## src/rtl/axi_arb_pkg.sv

```systemverilog
// axi_arb_pkg: shared state codes, AXI constants and sizing helpers
// for the single-outstanding AXI3 read-channel arbiter.
package axi_arb_pkg;

  typedef logic [1:0] state_t;

  localparam state_t IDLE = 2'd0;
  localparam state_t ADDR = 2'd1;
  localparam state_t DATA = 2'd2;

  typedef enum logic [1:0] {
    BURST_FIXED = 2'b00,
    BURST_INCR  = 2'b01,
    BURST_WRAP  = 2'b10
  } burst_e;

  typedef enum logic [1:0] {
    RESP_OKAY   = 2'b00,
    RESP_EXOKAY = 2'b01,
    RESP_SLVERR = 2'b10,
    RESP_DECERR = 2'b11
  } resp_e;

  function automatic int idx_w(input int n);
    return (n > 1) ? $clog2(n) : 1;
  endfunction

endpackage

```

## src/rtl/axi_rd_arbiter_rr.sv

```systemverilog
// rr_arbiter: combinational round-robin pick, first requester at or
// after the pointer, wrapping modulo N.
module rr_arbiter
  import axi_arb_pkg::*;
#(
  parameter int N  = 2,
  parameter int IW = 1
) (
  input  logic [N-1:0]  req_i,
  input  logic [IW-1:0] ptr_i,
  output logic [IW-1:0] gnt_o,
  output logic          any_o
);

  int idx;

  // Walk farthest-first so the nearest requester is written last and wins.
  always_comb begin
    gnt_o = '0;
    idx   = 0;
    for (int k = N - 1; k >= 0; k--) begin
      idx = int'(ptr_i) + k;
      if (idx >= N) idx = idx - N;
      if (req_i[idx]) gnt_o = IW'(idx);
    end
  end

  assign any_o = |req_i;

endmodule

```

## src/rtl/axi_rd_arbiter.sv

```systemverilog
// axi_rd_arbiter: N-master to 1-slave AXI3 read arbiter, one burst
// in flight, round-robin on AR, flags rlast/arlen disagreement.
module axi_rd_arbiter
  import axi_arb_pkg::*;
#(
  parameter int NUM_MST = 2,
  parameter int ADDR_W  = 32,
  parameter int LEN_W   = 4,
  parameter int ID_W    = 32,
  parameter int DATA_W  = 128
) (
  input  logic                      clk,
  input  logic                      aresetn,
  input  logic [NUM_MST-1:0]        m_arvalid,
  input  logic [NUM_MST*ADDR_W-1:0] m_araddr,
  input  logic [NUM_MST*LEN_W-1:0]  m_arlen,
  input  logic [NUM_MST*3-1:0]      m_arsize,
  input  logic [NUM_MST*2-1:0]      m_arburst,
  input  logic [NUM_MST*ID_W-1:0]   m_arid,
  output logic [NUM_MST-1:0]        m_arready,
  output logic [NUM_MST-1:0]        m_rvalid,
  output logic [DATA_W-1:0]         m_rdata,
  output logic [1:0]                m_rresp,
  output logic [ID_W-1:0]           m_rid,
  output logic                      m_rlast,
  input  logic [NUM_MST-1:0]        m_rready,
  output logic                      s_arvalid,
  output logic [ADDR_W-1:0]         s_araddr,
  output logic [LEN_W-1:0]          s_arlen,
  output logic [2:0]                s_arsize,
  output logic [1:0]                s_arburst,
  output logic [ID_W-1:0]           s_arid,
  input  logic                      s_arready,
  input  logic                      s_rvalid,
  input  logic [DATA_W-1:0]         s_rdata,
  input  logic [1:0]                s_rresp,
  input  logic [ID_W-1:0]           s_rid,
  input  logic                      s_rlast,
  output logic                      s_rready,
  output logic                      busy,
  output logic [$clog2(NUM_MST)-1:0] grant,
  output logic                      len_err
);

  localparam int GW = idx_w(NUM_MST);

  state_t          state_q, state_d;
  logic [GW-1:0]   rr_ptr_q, rr_ptr_d;
  logic [GW-1:0]   grant_q, grant_d;
  logic [GW-1:0]   pick, next_ptr;
  logic [LEN_W:0]  beat_cnt_q, beat_cnt_d;
  logic [LEN_W-1:0] exp_len_q, exp_len_d;
  logic            len_err_q, len_err_d;
  logic            any_req, ar_hs, r_hs, last_hit;

  logic [ADDR_W-1:0] addr_a  [NUM_MST];
  logic [LEN_W-1:0]  len_a   [NUM_MST];
  logic [2:0]        size_a  [NUM_MST];
  logic [1:0]        burst_a [NUM_MST];
  logic [ID_W-1:0]   id_a    [NUM_MST];

  for (genvar i = 0; i < NUM_MST; i++) begin : g_slice
    assign addr_a[i]  = m_araddr[i*ADDR_W +: ADDR_W];
    assign len_a[i]   = m_arlen[i*LEN_W +: LEN_W];
    assign size_a[i]  = m_arsize[i*3 +: 3];
    assign burst_a[i] = m_arburst[i*2 +: 2];
    assign id_a[i]    = m_arid[i*ID_W +: ID_W];
  end

  rr_arbiter #(
    .N  (NUM_MST),
    .IW (GW)
  ) u_rr (
    .req_i (m_arvalid),
    .ptr_i (rr_ptr_q),
    .gnt_o (pick),
    .any_o (any_req)
  );

  assign s_arvalid = (state_q == ADDR);
  assign s_araddr  = addr_a[grant_q];
  assign s_arlen   = len_a[grant_q];
  assign s_arsize  = size_a[grant_q];
  assign s_arburst = burst_a[grant_q];
  assign s_arid    = id_a[grant_q];
  assign s_rready  = (state_q == DATA) && m_rready[grant_q];

  assign m_rdata = s_rdata;
  assign m_rresp = s_rresp;
  assign m_rid   = s_rid;
  assign m_rlast = s_rlast;

  always_comb begin
    m_arready = '0;
    m_rvalid  = '0;
    if (state_q == ADDR) m_arready[grant_q] = s_arready;
    if (state_q == DATA) m_rvalid[grant_q] = s_rvalid;
  end

  assign ar_hs    = s_arvalid && s_arready;
  assign r_hs     = s_rvalid && s_rready;
  assign last_hit = (beat_cnt_q == {1'b0, exp_len_q});
  assign next_ptr = (grant_q == GW'(NUM_MST - 1)) ? '0 : grant_q + GW'(1);

  always_comb begin
    state_d    = state_q;
    rr_ptr_d   = rr_ptr_q;
    grant_d    = grant_q;
    beat_cnt_d = beat_cnt_q;
    exp_len_d  = exp_len_q;
    len_err_d  = 1'b0;
    unique case (state_q)
      IDLE: begin
        if (any_req) begin
          grant_d    = pick;
          beat_cnt_d = '0;
          state_d    = ADDR;
        end
      end
      ADDR: begin
        if (ar_hs) begin
          exp_len_d = len_a[grant_q];
          state_d   = DATA;
        end
      end
      DATA: begin
        if (r_hs) begin
          beat_cnt_d = beat_cnt_q + (LEN_W+1)'(1);
          // A mismatch is flagged but rlast alone ends the burst.
          if (s_rlast) begin
            len_err_d = !last_hit;
            state_d   = IDLE;
            rr_ptr_d  = next_ptr;
          end else begin
            len_err_d = last_hit;
          end
        end
      end
      default: state_d = IDLE;
    endcase
  end

  always_ff @(posedge clk) begin
    if (!aresetn) begin
      state_q    <= IDLE;
      rr_ptr_q   <= '0;
      grant_q    <= '0;
      beat_cnt_q <= '0;
      exp_len_q  <= '0;
      len_err_q  <= 1'b0;
    end else begin
      state_q    <= state_d;
      rr_ptr_q   <= rr_ptr_d;
      grant_q    <= grant_d;
      beat_cnt_q <= beat_cnt_d;
      exp_len_q  <= exp_len_d;
      len_err_q  <= len_err_d;
    end
  end

  assign busy    = (state_q != IDLE);
  assign grant   = grant_q;
  assign len_err = len_err_q;

endmodule

```

## config.mk

```make
export PLATFORM = asap7
export DESIGN_NAME = axi_rd_arbiter
export DESIGN_NICKNAME = d
export VERILOG_FILES = /design/src/rtl/axi_arb_pkg.sv /design/src/rtl/axi_rd_arbiter_rr.sv /design/src/rtl/axi_rd_arbiter.sv
export SDC_FILE = /design/constraint.sdc
export NUM_CORES = 1
export LEC_CHECK = 0
export BUFFER_PORTS_ARGS = -buffer_cell BUFx2_ASAP7_75t_R
export CAP_MARGIN = 10
export CORE_AREA = 1.5 1.5 17.6 17.8
export CORNER = BC
export CTS_CLUSTER_DIAMETER = 30
export DETAILED_ROUTE_END_ITERATION = 12
export DIE_AREA = 0 0 19.1 19.3
export GPL_TIMING_DRIVEN = 0
export HOLD_SLACK_MARGIN = 6.0
export PLACE_DENSITY = 0.52
export SLEW_MARGIN = 15
export SYNTH_ARGS = -nofsm -noshare
export SYNTH_HDL_FRONTEND = slang
export SYNTH_SLANG_ARGS = --single-unit
```

## constraint.sdc

```tcl
# times in ps, capacitances in fF
create_clock -name clk -period 210 [get_ports clk]
set_input_delay 21 -clock clk [delete_from_list [all_inputs] [get_ports clk]]
set_output_delay 21 -clock clk [all_outputs]
set_load 2 [all_outputs]
```

---- After elaboration in Yosys (flattened, before gate mapping) ----
Index checks and enable logic that the tools add are counted.
storage, ports and cells
  output and inout bits ................... 245
  bits in registers ....................... 14
  memories ................................ 0
  bits in latches ......................... 0
  word-level logic and storage cells ...... 84
  ROM bits ................................ 0
  bits in writable memories ............... 0
operators by class
  eq/ne operators ......................... 7
  bitwise operators ....................... 3
  reduce and logical (&&, ||, !) cells .... 15
  div/mod/pow operators ................... 0
  $add $sub $neg .......................... 5
  shifts and indexed selects .............. 0
  order comparisons ....................... 7
  multiplexer cells ....................... 41
  multiply operators ...................... 0
operators with widths
  kind                     count
  $mux W32                 8
  $lt A32 B3 Y1 const B    2
  $ge A32 B3 Y1 const B    1
  $sub A32 B3 Y32 const B  1
  $mux W2                  9
  $mux W1                  13
  $mux W4                  3
  $mux W5                  2
  $pmux W5 S2              1
  $mux W3                  3
  $reduce_and A3 Y1        3
  $ne A2 B2 Y1 const B     3
  $pmux W2 S3              1
  $add A5 B1 Y5 const B    1
  $eq A5 B4 Y1             1
  $and A2 B2 Y2            2
  $logic_and A1 B1 Y1      4
  $reduce_and A2 Y1        2
  $reduce_and A4 Y1        1
  $reduce_bool A2 Y1       2
  $sub A1 B2 Y3 const B    1
  $add A1 B1 Y2 const B    1
  $eq A2 B1 Y1 const B     1
  $eq A2 B2 Y1 const B     1
  other kinds (11)         11

---- Logic depth before layout (Yosys ltp) ----
Gate-level depths: netlist of run 1.
  word-level depth ........................ 8
  gate-level depth with buffers ........... 7

---- By module ----
Synthesis of run 1 repeated with hierarchy kept, for this count alone.
second synthesis, totals
  cells, all modules ...................... 432
  area, all modules ....................... 38.827 µm²
modules (own cells, without submodules)
  module          instances  sequential area each (µm²)  area each (µm²)  cells each
  axi_rd_arbiter  1          4.082                       38.579           429
  rr_arbiter      1          0.000                       0.248            3

---- Least setup slack after synthesis of run 1 ----
No wires, ideal clock.
  kind .................................... flip-flop to flip-flop
  start point ............................. register grant_q, in the netlist grant
  end point ............................... register beat_cnt_q[4]
  cell stages (with the launch flop) ...... 7
  arrival time ............................ 155.7 ps
  path slack .............................. 39.1 ps
  buffers on the path ..................... 1
  setup time .............................. 15.1 ps
  data required time ...................... 194.9 ps
  path through ............................ DFFHQNx1 -> AND2x2 -> AO21x1 -> AO32x1 -> BUFx6f -> AND4x1 -> OA31x2
on the way
  word-level cells in the longest chain between the ends .. 6
RTL lines
  what                                        line                   text
  start: declaration                          axi_rd_arbiter.sv:49   logic [GW-1:0] grant_q, grant_d;
  start signal: assignment                    axi_rd_arbiter.sv:154  grant_q <= grant_d;
  $mux W1 (not written as such) (2 in a row)  axi_rd_arbiter.sv:86   assign s_rready = (state_q == DATA) && m_rready[grant_q];
  $logic_and A1 B1 Y1                         axi_rd_arbiter.sv:86
  $logic_and A1 B1 Y1                         axi_rd_arbiter.sv:101  assign r_hs = s_rvalid && s_rready;
  $ne A2 B2 Y1 (no source line)               n/a
  $reduce_and A3 Y1 (no source line)          n/a
  end signal: assignment                      axi_rd_arbiter.sv:155  beat_cnt_q <= beat_cnt_d;
  end: declaration                            axi_rd_arbiter.sv:51   logic [LEN_W:0] beat_cnt_q, beat_cnt_d;
Every way passes these cells. The select of a mux whose other input is x is not followed.
A chain may end at the register's enable or synchronous reset.

---- Final worst setup path of run 1 ----
  start point ............................. register grant_q, in the netlist grant
  end point ............................... output port s_arid[14]
on the way
  word-level cells in the longest chain between the ends .. 4
RTL lines
  what                                         line                  text
  $not A1 Y2 (not written as such)             axi_rd_arbiter.sv:85  assign s_arid = id_a[grant_q];
  $mux W32 (not written as such) (3 in a row)  axi_rd_arbiter.sv:85
  end: declaration                             axi_rd_arbiter.sv:32  output logic [ID_W-1:0] s_arid,
Every way passes these cells. The select of a mux whose other input is x is not followed.

==> summary.txt, run 1 <==
Floorplan
  • Initial Util: 0.145
  • DIE HEIGHT: 19.3 um
  • Site row count: 59
  • # IOs: 562
  • DIE WIDTH: 19.1 um
  • Core footprint: 255 um2
  • Die area: 369 um2

Critical path
  • Worst Setup Start Kind: flop
  • Crit-path max FO: 10
  • Critical Path RT: 189 ps
  • Crit path DAT: 184 ps
  • FF-to-FF setup slack: 17 ps
  • Worst r2r dst: beat_cnt_q[4]
  • Setup crit end kind: output port
  • Worst reg2reg startpoint: grant
  • WS Path Type: reg2out
  • FF-to-FF path depth: 7

STA
  • Endpoints failing setup: 0
  • Worst rel slew slack: 0.864
  • Slew Limit Fails: 0
  • RSZ-0062 raised after global routing: yes
  • Final critical path time including I/O delays and setup: 205 ps
  • Hold Fails Final Rpt: 0
  • Tcrit/Tclk final: 0.977
  • Final clock skew: 1.66 ps
  • F_max: 4870 MHz
  • Worst-margin pin slew: 43.4 ps

Placement
  • Routability cong.: 0.582
  • Post-DP HPWL: 2.29 mm
  • PortBufs: 399
  • Placed insts: 931

Flow run
  • Max-Cap Viols: 0

Synthesis
  • Yosys reg bits: 14
  • Cells after Synth: 414
  • Register area share after synthesis: 0.110
  • Synthesized net count: 731
  • Synth warn: 1
  • Cell Area, Synth: 37.2 um2
  • Netlist cell types: 23
  • Mean Syn Cell Area: 0.0897 um2

Global routing
  • First-pass GRT wire length: 3.26 mm
  • Largest net degree at the start of global routing: 11
  • Vias in the first global route: 5222
  • Total grt overflow: 0
  • GRT Total Usage: 0.0712

Worst hold path
  • Min-delay src: s_rlast
  • Hold endpoint: state_q[1]
  • HP Class: in2reg
  • Hold depth: 3

Clock network
  • # clock sinks: 14
  • Max clock buf depth: 2
  • Total CTS buffers: 3
  • H-tree lvl count: 1
  • CTS clk-pin slew, worst paths: 14 ps
  • CTS Root Cell: BUFx4
  • CTS tree: done
  • Clock Latency Late Sink: 37 ps

Layout
  • Utilization after layout: 0.281
  • ANT cells: 0
  • Nets: 1140
  • Fill cells: 1242
  • Share of cells above drive strength 1: 0.839
  • Area Growth Syn to Fin: 93.4%
  • Non-filler cells, final: 940

Routing
  • Highest Signal Layer: M5
  • Routed wl M3: 891 um
  • Routed wl M4: 456 um
  • Vias: 5177
  • ANT nets after route: 0
  • Drt via density: 5.51
  • Starting DRC count in detailed routing: 34
  • WL/cell: 2.62 um
  • # DRC: 0
  • First-pass DRT Iterations: 3
  • Wire length on M2: 782 um
  • Routed wire length: 2.47 mm

Run status
  • Status: complete, no violations

Pwr
  • Power Density: 10100 nW/um2
  • Leakage Power: 47.2 nW
  • Worst vdd ir: 3.39 mV
==> logic make-up after synthesis <==
kind of cell / Yosys count / synth area share
flip-flops: 14 / 0.110
buffers and inverters: 195 / 0.378
AND/OR/NAND/NOR: 105 / 0.252
XOR/XNOR: 4 / 0.0173
AO/OA/AOI/OAI: 96 / 0.243
==> cell usage after synthesis, drive strengths merged <==
master	count	share of area
BUF	182	0.36
AND2	79	0.19
AO21	76	0.18
DFFHQN	14	0.11
INV	13	0.017
AND3	10	0.024
NAND2	7	0.016
OA211	7	0.022
AO32	5	0.016
OA21	4	0.011
AND4	3	0.0082
OAI21	3	0.0094
XNOR2	3	0.013
NOR2	2	0.0047
OR2	2	0.0047
NOR3	1	0.0043
OA31	1	0.0059
OR3	1	0.0024
XOR2	1	0.0043
==> critical path, stage by stage (launching register included) <==
cell      delay, ps
DFFHQNx2         54
BUFx6f           22
BUFx6f           16
AND2x2           17
AO21x1           16
BUFx2            16
==> worst max path at each step <==
stage,start,to,slack [ps],cells past startpoint
floorplan,grant,beat_cnt_q[4],39,6
global route,grant,s_araddr[7],-2,5
detailed placement,grant,s_arid[20],14,5
global placement,grant,s_arid[20],16,5
CTS,grant,s_arid[14],-0.6,5
finish,grant,s_arid[14],5,5
==> what timing repair did <==
item | 4_1_cts | 5_1_grt
gates cloned | 0 | 1
hold buffers | 1 | 0
pin swaps | 0 | 1
endpoints found under the setup margin | 72 | 68
endpoints found under the hold margin | 2 | 0
setup buffers | 1 | 2
gates resized for setup | 17 | 30
==> flip-flops by register name, summed over array words and instances, names as in the netlist <==
name / cells
len_err: 1
state_q: 2
beat_cnt_q: 5
exp_len_q: 4
grant: 1
rr_ptr_q: 1
==> per-stage QoR <==
stage	setup TNS (ps)	setup slack, ps	hold slack (ps)	instance area (um2)	total power, mW
2_1_floorplan	0	39.1	26.2	37.1	0.408
3_3_place_gp	0	16.1	45.8	69.7	0.639
3_5_place_dp	0	14.5	46.0	69.7	0.639
4_1_cts	-0.931	-0.647	7.14	70.6	0.724
5_1_grt	-38.0	-2.37	7.44	71.8	0.758
6_report	0	4.76	7.38	71.8	0.728
==> power by group <==
part	internal (mW)	switching [mW]
Sequential	0.107	0.00477
Clock	0.0456	0.0344
Combinational	0.320	0.216
Total	0.473	0.256
==> layer usage <==
layer  vias to the layer above  GRT usage
M3                         622      0.122
M7                           -          0
M4                         275     0.0620
M5                           0     0.0445
M2                        2286      0.128
M6                           0          0
M1                        1994          -
==> cells in the final DEF, fill, tap and decap left out <==
cell      instances
INVx4             1
OR3x1             1
OAI21x1           3
OR2x2             2
AO32x1            5
DFFHQNx1         13
NAND2x1           7
DFFHQNx2          1
BUFx3             9
BUFx4f            4
XOR2x2            1
OA31x2            1
BUFx12f           3
AND2x2           78
AND4x1            3
AND2x4            1
AO21x1           76
BUFx2           562
OA21x2            4
BUFx4             3
XNOR2x2           3
NOR2x1            2
INVx1            11
INVx3             1
AND3x1           10
NOR3x1            1
OA211x2           7
BUFx6f            9
==> final cells by class <==
cell class / count / area (um2) / area share
Tap cell: 118 / 3.44 / 0.0479
Timing Repair Buffer: 404 / 29.6 / 0.412
Multi-Input combinational cell: 205 / 19.0 / 0.265
Inverter: 13 / 0.642 / 0.00893
Clock buffer: 4 / 0.423 / 0.00589
Sequential cell: 14 / 4.10 / 0.0570
Buffer: 182 / 14.6 / 0.203
Power figures use the tool's default switching activity.
==> run 2: changes to the inputs <==
--- a/config.mk
+++ b/config.mk
@@ -5,16 +5,17 @@
 export SDC_FILE = /design/constraint.sdc
 export NUM_CORES = 1
 export LEC_CHECK = 0
+export ABC_AREA = 1
 export BUFFER_PORTS_ARGS = -buffer_cell BUFx2_ASAP7_75t_R
 export CAP_MARGIN = 10
-export CORE_AREA = 1.5 1.5 17.6 17.8
+export CORE_AREA = 1.5 1.5 17.7 17.9
 export CORNER = BC
 export CTS_CLUSTER_DIAMETER = 30
 export DETAILED_ROUTE_END_ITERATION = 12
-export DIE_AREA = 0 0 19.1 19.3
+export DIE_AREA = 0 0 19.2 19.4
 export GPL_TIMING_DRIVEN = 0
 export HOLD_SLACK_MARGIN = 6.0
-export PLACE_DENSITY = 0.52
+export PLACE_DENSITY = 0.53
 export SLEW_MARGIN = 15
 export SYNTH_ARGS = -nofsm -noshare
 export SYNTH_HDL_FRONTEND = slang
==> summary.txt, run 2 <==
Synthesis
  • Top cells by area, synth: BUFx2, AO21x1, AND2x2
  • Ys async rst share: 0
  • Post-synthesis xor/xnor area fraction: 0.0198
  • Largest family of logic cells by synthesized area: buffers and inverters
  • Yosys top cell area share: 0.324
  • Post-synthesis simple-gate area fraction: 0.264
  • Post-synth top flop: DFFHQNx1
  • Synthesized net count: 770
  • Synth cell count leaders: BUFx2, AO21x1, AND2x2
  • Cell taking the most area after synthesis: BUFx2
  • Yosys reg bits: 14
  • Synth warn: 1
  • Cell Area, Synth: 40.5 um2
  • Adder-cell share of the synthesized area: 0
  • Compound-gate portion of the synthesized area: 0.251
  • Mean Syn Cell Area: 0.0895 um2
  • Netlist cell types: 26
  • Cell with the most instances after synthesis: BUFx2
  • Register area share after synthesis: 0.101
  • Cells after Synth: 453

Worst hold path
  • Hold endpoint: grant
  • Min-delay src: m_arvalid[1]
  • Hold depth: 4
  • HP Class: in2reg

Critical path
  • Most used cell, CP: BUFx12f
  • Worst Path Buf+Inv: 4
  • Cells along the critical path: BUFx6f > BUFx12f > BUFx12f > AND2x4 > AO21x1 > BUFx3
  • Setup crit end kind: output port
  • Worst r2r dst: beat_cnt_q[4]
  • Delay-heaviest family, CP: buffers and inverters
  • CP max stage cell: DFFHQNx1
  • Crit-path max FO: 7
  • WS Path Type: reg2out
  • FF-to-FF setup slack: 17 ps
  • Worst reg2reg startpoint: grant
  • Critical Path RT: 189 ps
  • FF-to-FF path depth: 10
  • Slowest stage delay, CP: 42 ps
  • Worst Setup Start Kind: flop
  • Crit path DAT: 183 ps

Routing
  • ANT nets after route: 0
  • Routed wire length: 2.46 mm
  • WL/cell: 2.50 um
  • First-pass DRT Iterations: 3
  • Starting DRC count in detailed routing: 36
  • Drt via density: 5.46
  • Vias: 5372
  • # DRC: 0

Clock network
  • CTS clk-pin slew, worst paths: 14 ps
  • Max clock buf depth: 2
  • CTS tree: done
  • Clock Latency Late Sink: 37 ps
  • # clock sinks: 14
  • Total CTS buffers: 3
  • CTS Root Cell: BUFx4
  • H-tree lvl count: 1

Placement
  • Post-DP HPWL: 2.30 mm
  • PortBufs: 398
  • Routability cong.: 0.547
  • Placed insts: 971
  • Pre-CTS WS: 18.7 ps

Floorplan
  • Initial Util: 0.155
  • # IOs: 562
  • Site row count: 60
  • Core footprint: 262 um2
  • DIE WIDTH: 19.2 um
  • Die area: 372 um2
  • DIE HEIGHT: 19.4 um

Layout
  • ANT cells: 0
  • Non-filler cells, final: 984
  • Commonest cells after routing, fill and taps aside: BUFx2, AO21x1, AND2x2
  • Max FFs per register: 5
  • Nets: 1182
  • Share of cells above drive strength 1: 0.796
  • Area Growth Syn to Fin: 86.6%
  • Commonest non-fill, non-tap cell in the layout: BUFx2
  • Register with the most flip-flops: beat_cnt_q
  • Biggest regs: beat_cnt_q x5, exp_len_q x4, state_q x2

Global routing
  • Vias in the first global route: 5226
  • First-pass GRT wire length: 3.43 mm
  • Largest net degree at the start of global routing: 11
  • GRT Total Usage: 0.0734
  • Total grt overflow: 0

Pwr
  • Internal power: 0.466 mW
  • Net switching power: 0.266 mW
  • Sw Share: 0.364
  • Worst vdd ir: 3.04 mV
  • Comb pwr share: 0.737
  • Leakage Power: 49.3 nW
  • Flop pwr share: 0.153
  • Power share of the clock group: 0.110
  • Power Density: 9690 nW/um2

STA
  • Fin Setup TNS: 0 ps
  • Worst-margin pin slew: 79.3 ps
  • Tcrit/Tclk final: 0.973
  • Slew Limit Fails: 0
  • Final critical path time including I/O delays and setup: 204 ps
  • Endpoints failing setup: 0
  • RSZ-0062 raised after global routing: yes
  • Final worst slack: 5.77 ps
  • Final clock skew: 1.46 ps
  • F_max: 4900 MHz
  • Worst rel slew slack: 0.752
  • Hold Fails Final Rpt: 0

Flow run
  • Max-Cap Viols: 0

Run status
  • Status: complete, no violations
-- run 2: worst register-to-register path: cells and delay by family (launching register included) --
kind	cells	stage delay (ps)
buf+inv	4	64
compound gates	3	30
flops	1	43
simple gates	3	44
-- run 2: layout make-up --
class,instances,area (um2)
Multi-Input combinational cell,227,21.8
Sequential cell,14,4.08
Clock buffer,4,0.423
Timing Repair Buffer,407,30.2
Inverter,30,1.44
Tap cell,120,3.50
Fill cell,1289,186
Buffer,182,14.2
-- run 2: per-stage QoR --
stage	utilization	power (mW)	instance area (um2)	hold WS, ps
after global placement	0.279	0.638	73.1	38.4
after detailed placement	0.279	0.638	73.1	38.7
after CTS	0.283	0.725	74.1	11.7
after global routing	0.289	0.762	75.6	11.9
final	0.289	0.733	75.6	11.4
after floorplan	-	0.411	40.5	21.2
-- run 2: worst max path at each step --
stage	start	endpoint	slack, ps	cells after the start
final	grant	s_arid[6]	6	6
after global routing	grant	s_arid[3]	-4	6
after floorplan	state_q[0]	rr_ptr_q	46	6
after detailed placement	grant	s_arid[6]	19	6
after global placement	grant	s_arid[6]	17	6
after CTS	grant	s_arid[28]	-3	6
-- run 2: kinds of logic after synthesis --
kind of cell    Yosys count
buf+inv                 212
simple gates            115
compound gates          107
flops                    14
xor+xnor                  5
-- run 2: timing repair --
item,in CTS,in global routing
endpoints found under the hold margin,5,0
resized for setup,13,32
setup buffers,2,3
cloned,0,1
pin swaps,0,1
endpoints found under the setup margin,65,66
hold buffers,3,0
-- run 2: power by group through the flow --
stage	clock [mW]	sequential [mW]	combinational [mW]
final	0.0809	0.112	0.540
after global routing	0.0855	0.112	0.565
after CTS	0.0828	0.112	0.530
after detailed placement	0	0.115	0.523
after global placement	0	0.115	0.523
after floorplan	0	0.115	0.297
-- run 2: metal layers --
| metal | track usage | routed length, um |
|---|---|---|
| M4 | 0.0575 | 439 |
| M3 | 0.130 | 929 |
| M2 | 0.127 | 756 |
| M6 | 0 | 0 |
| M5 | 0.0529 | 337 |
| M7 | 0 | 0 |
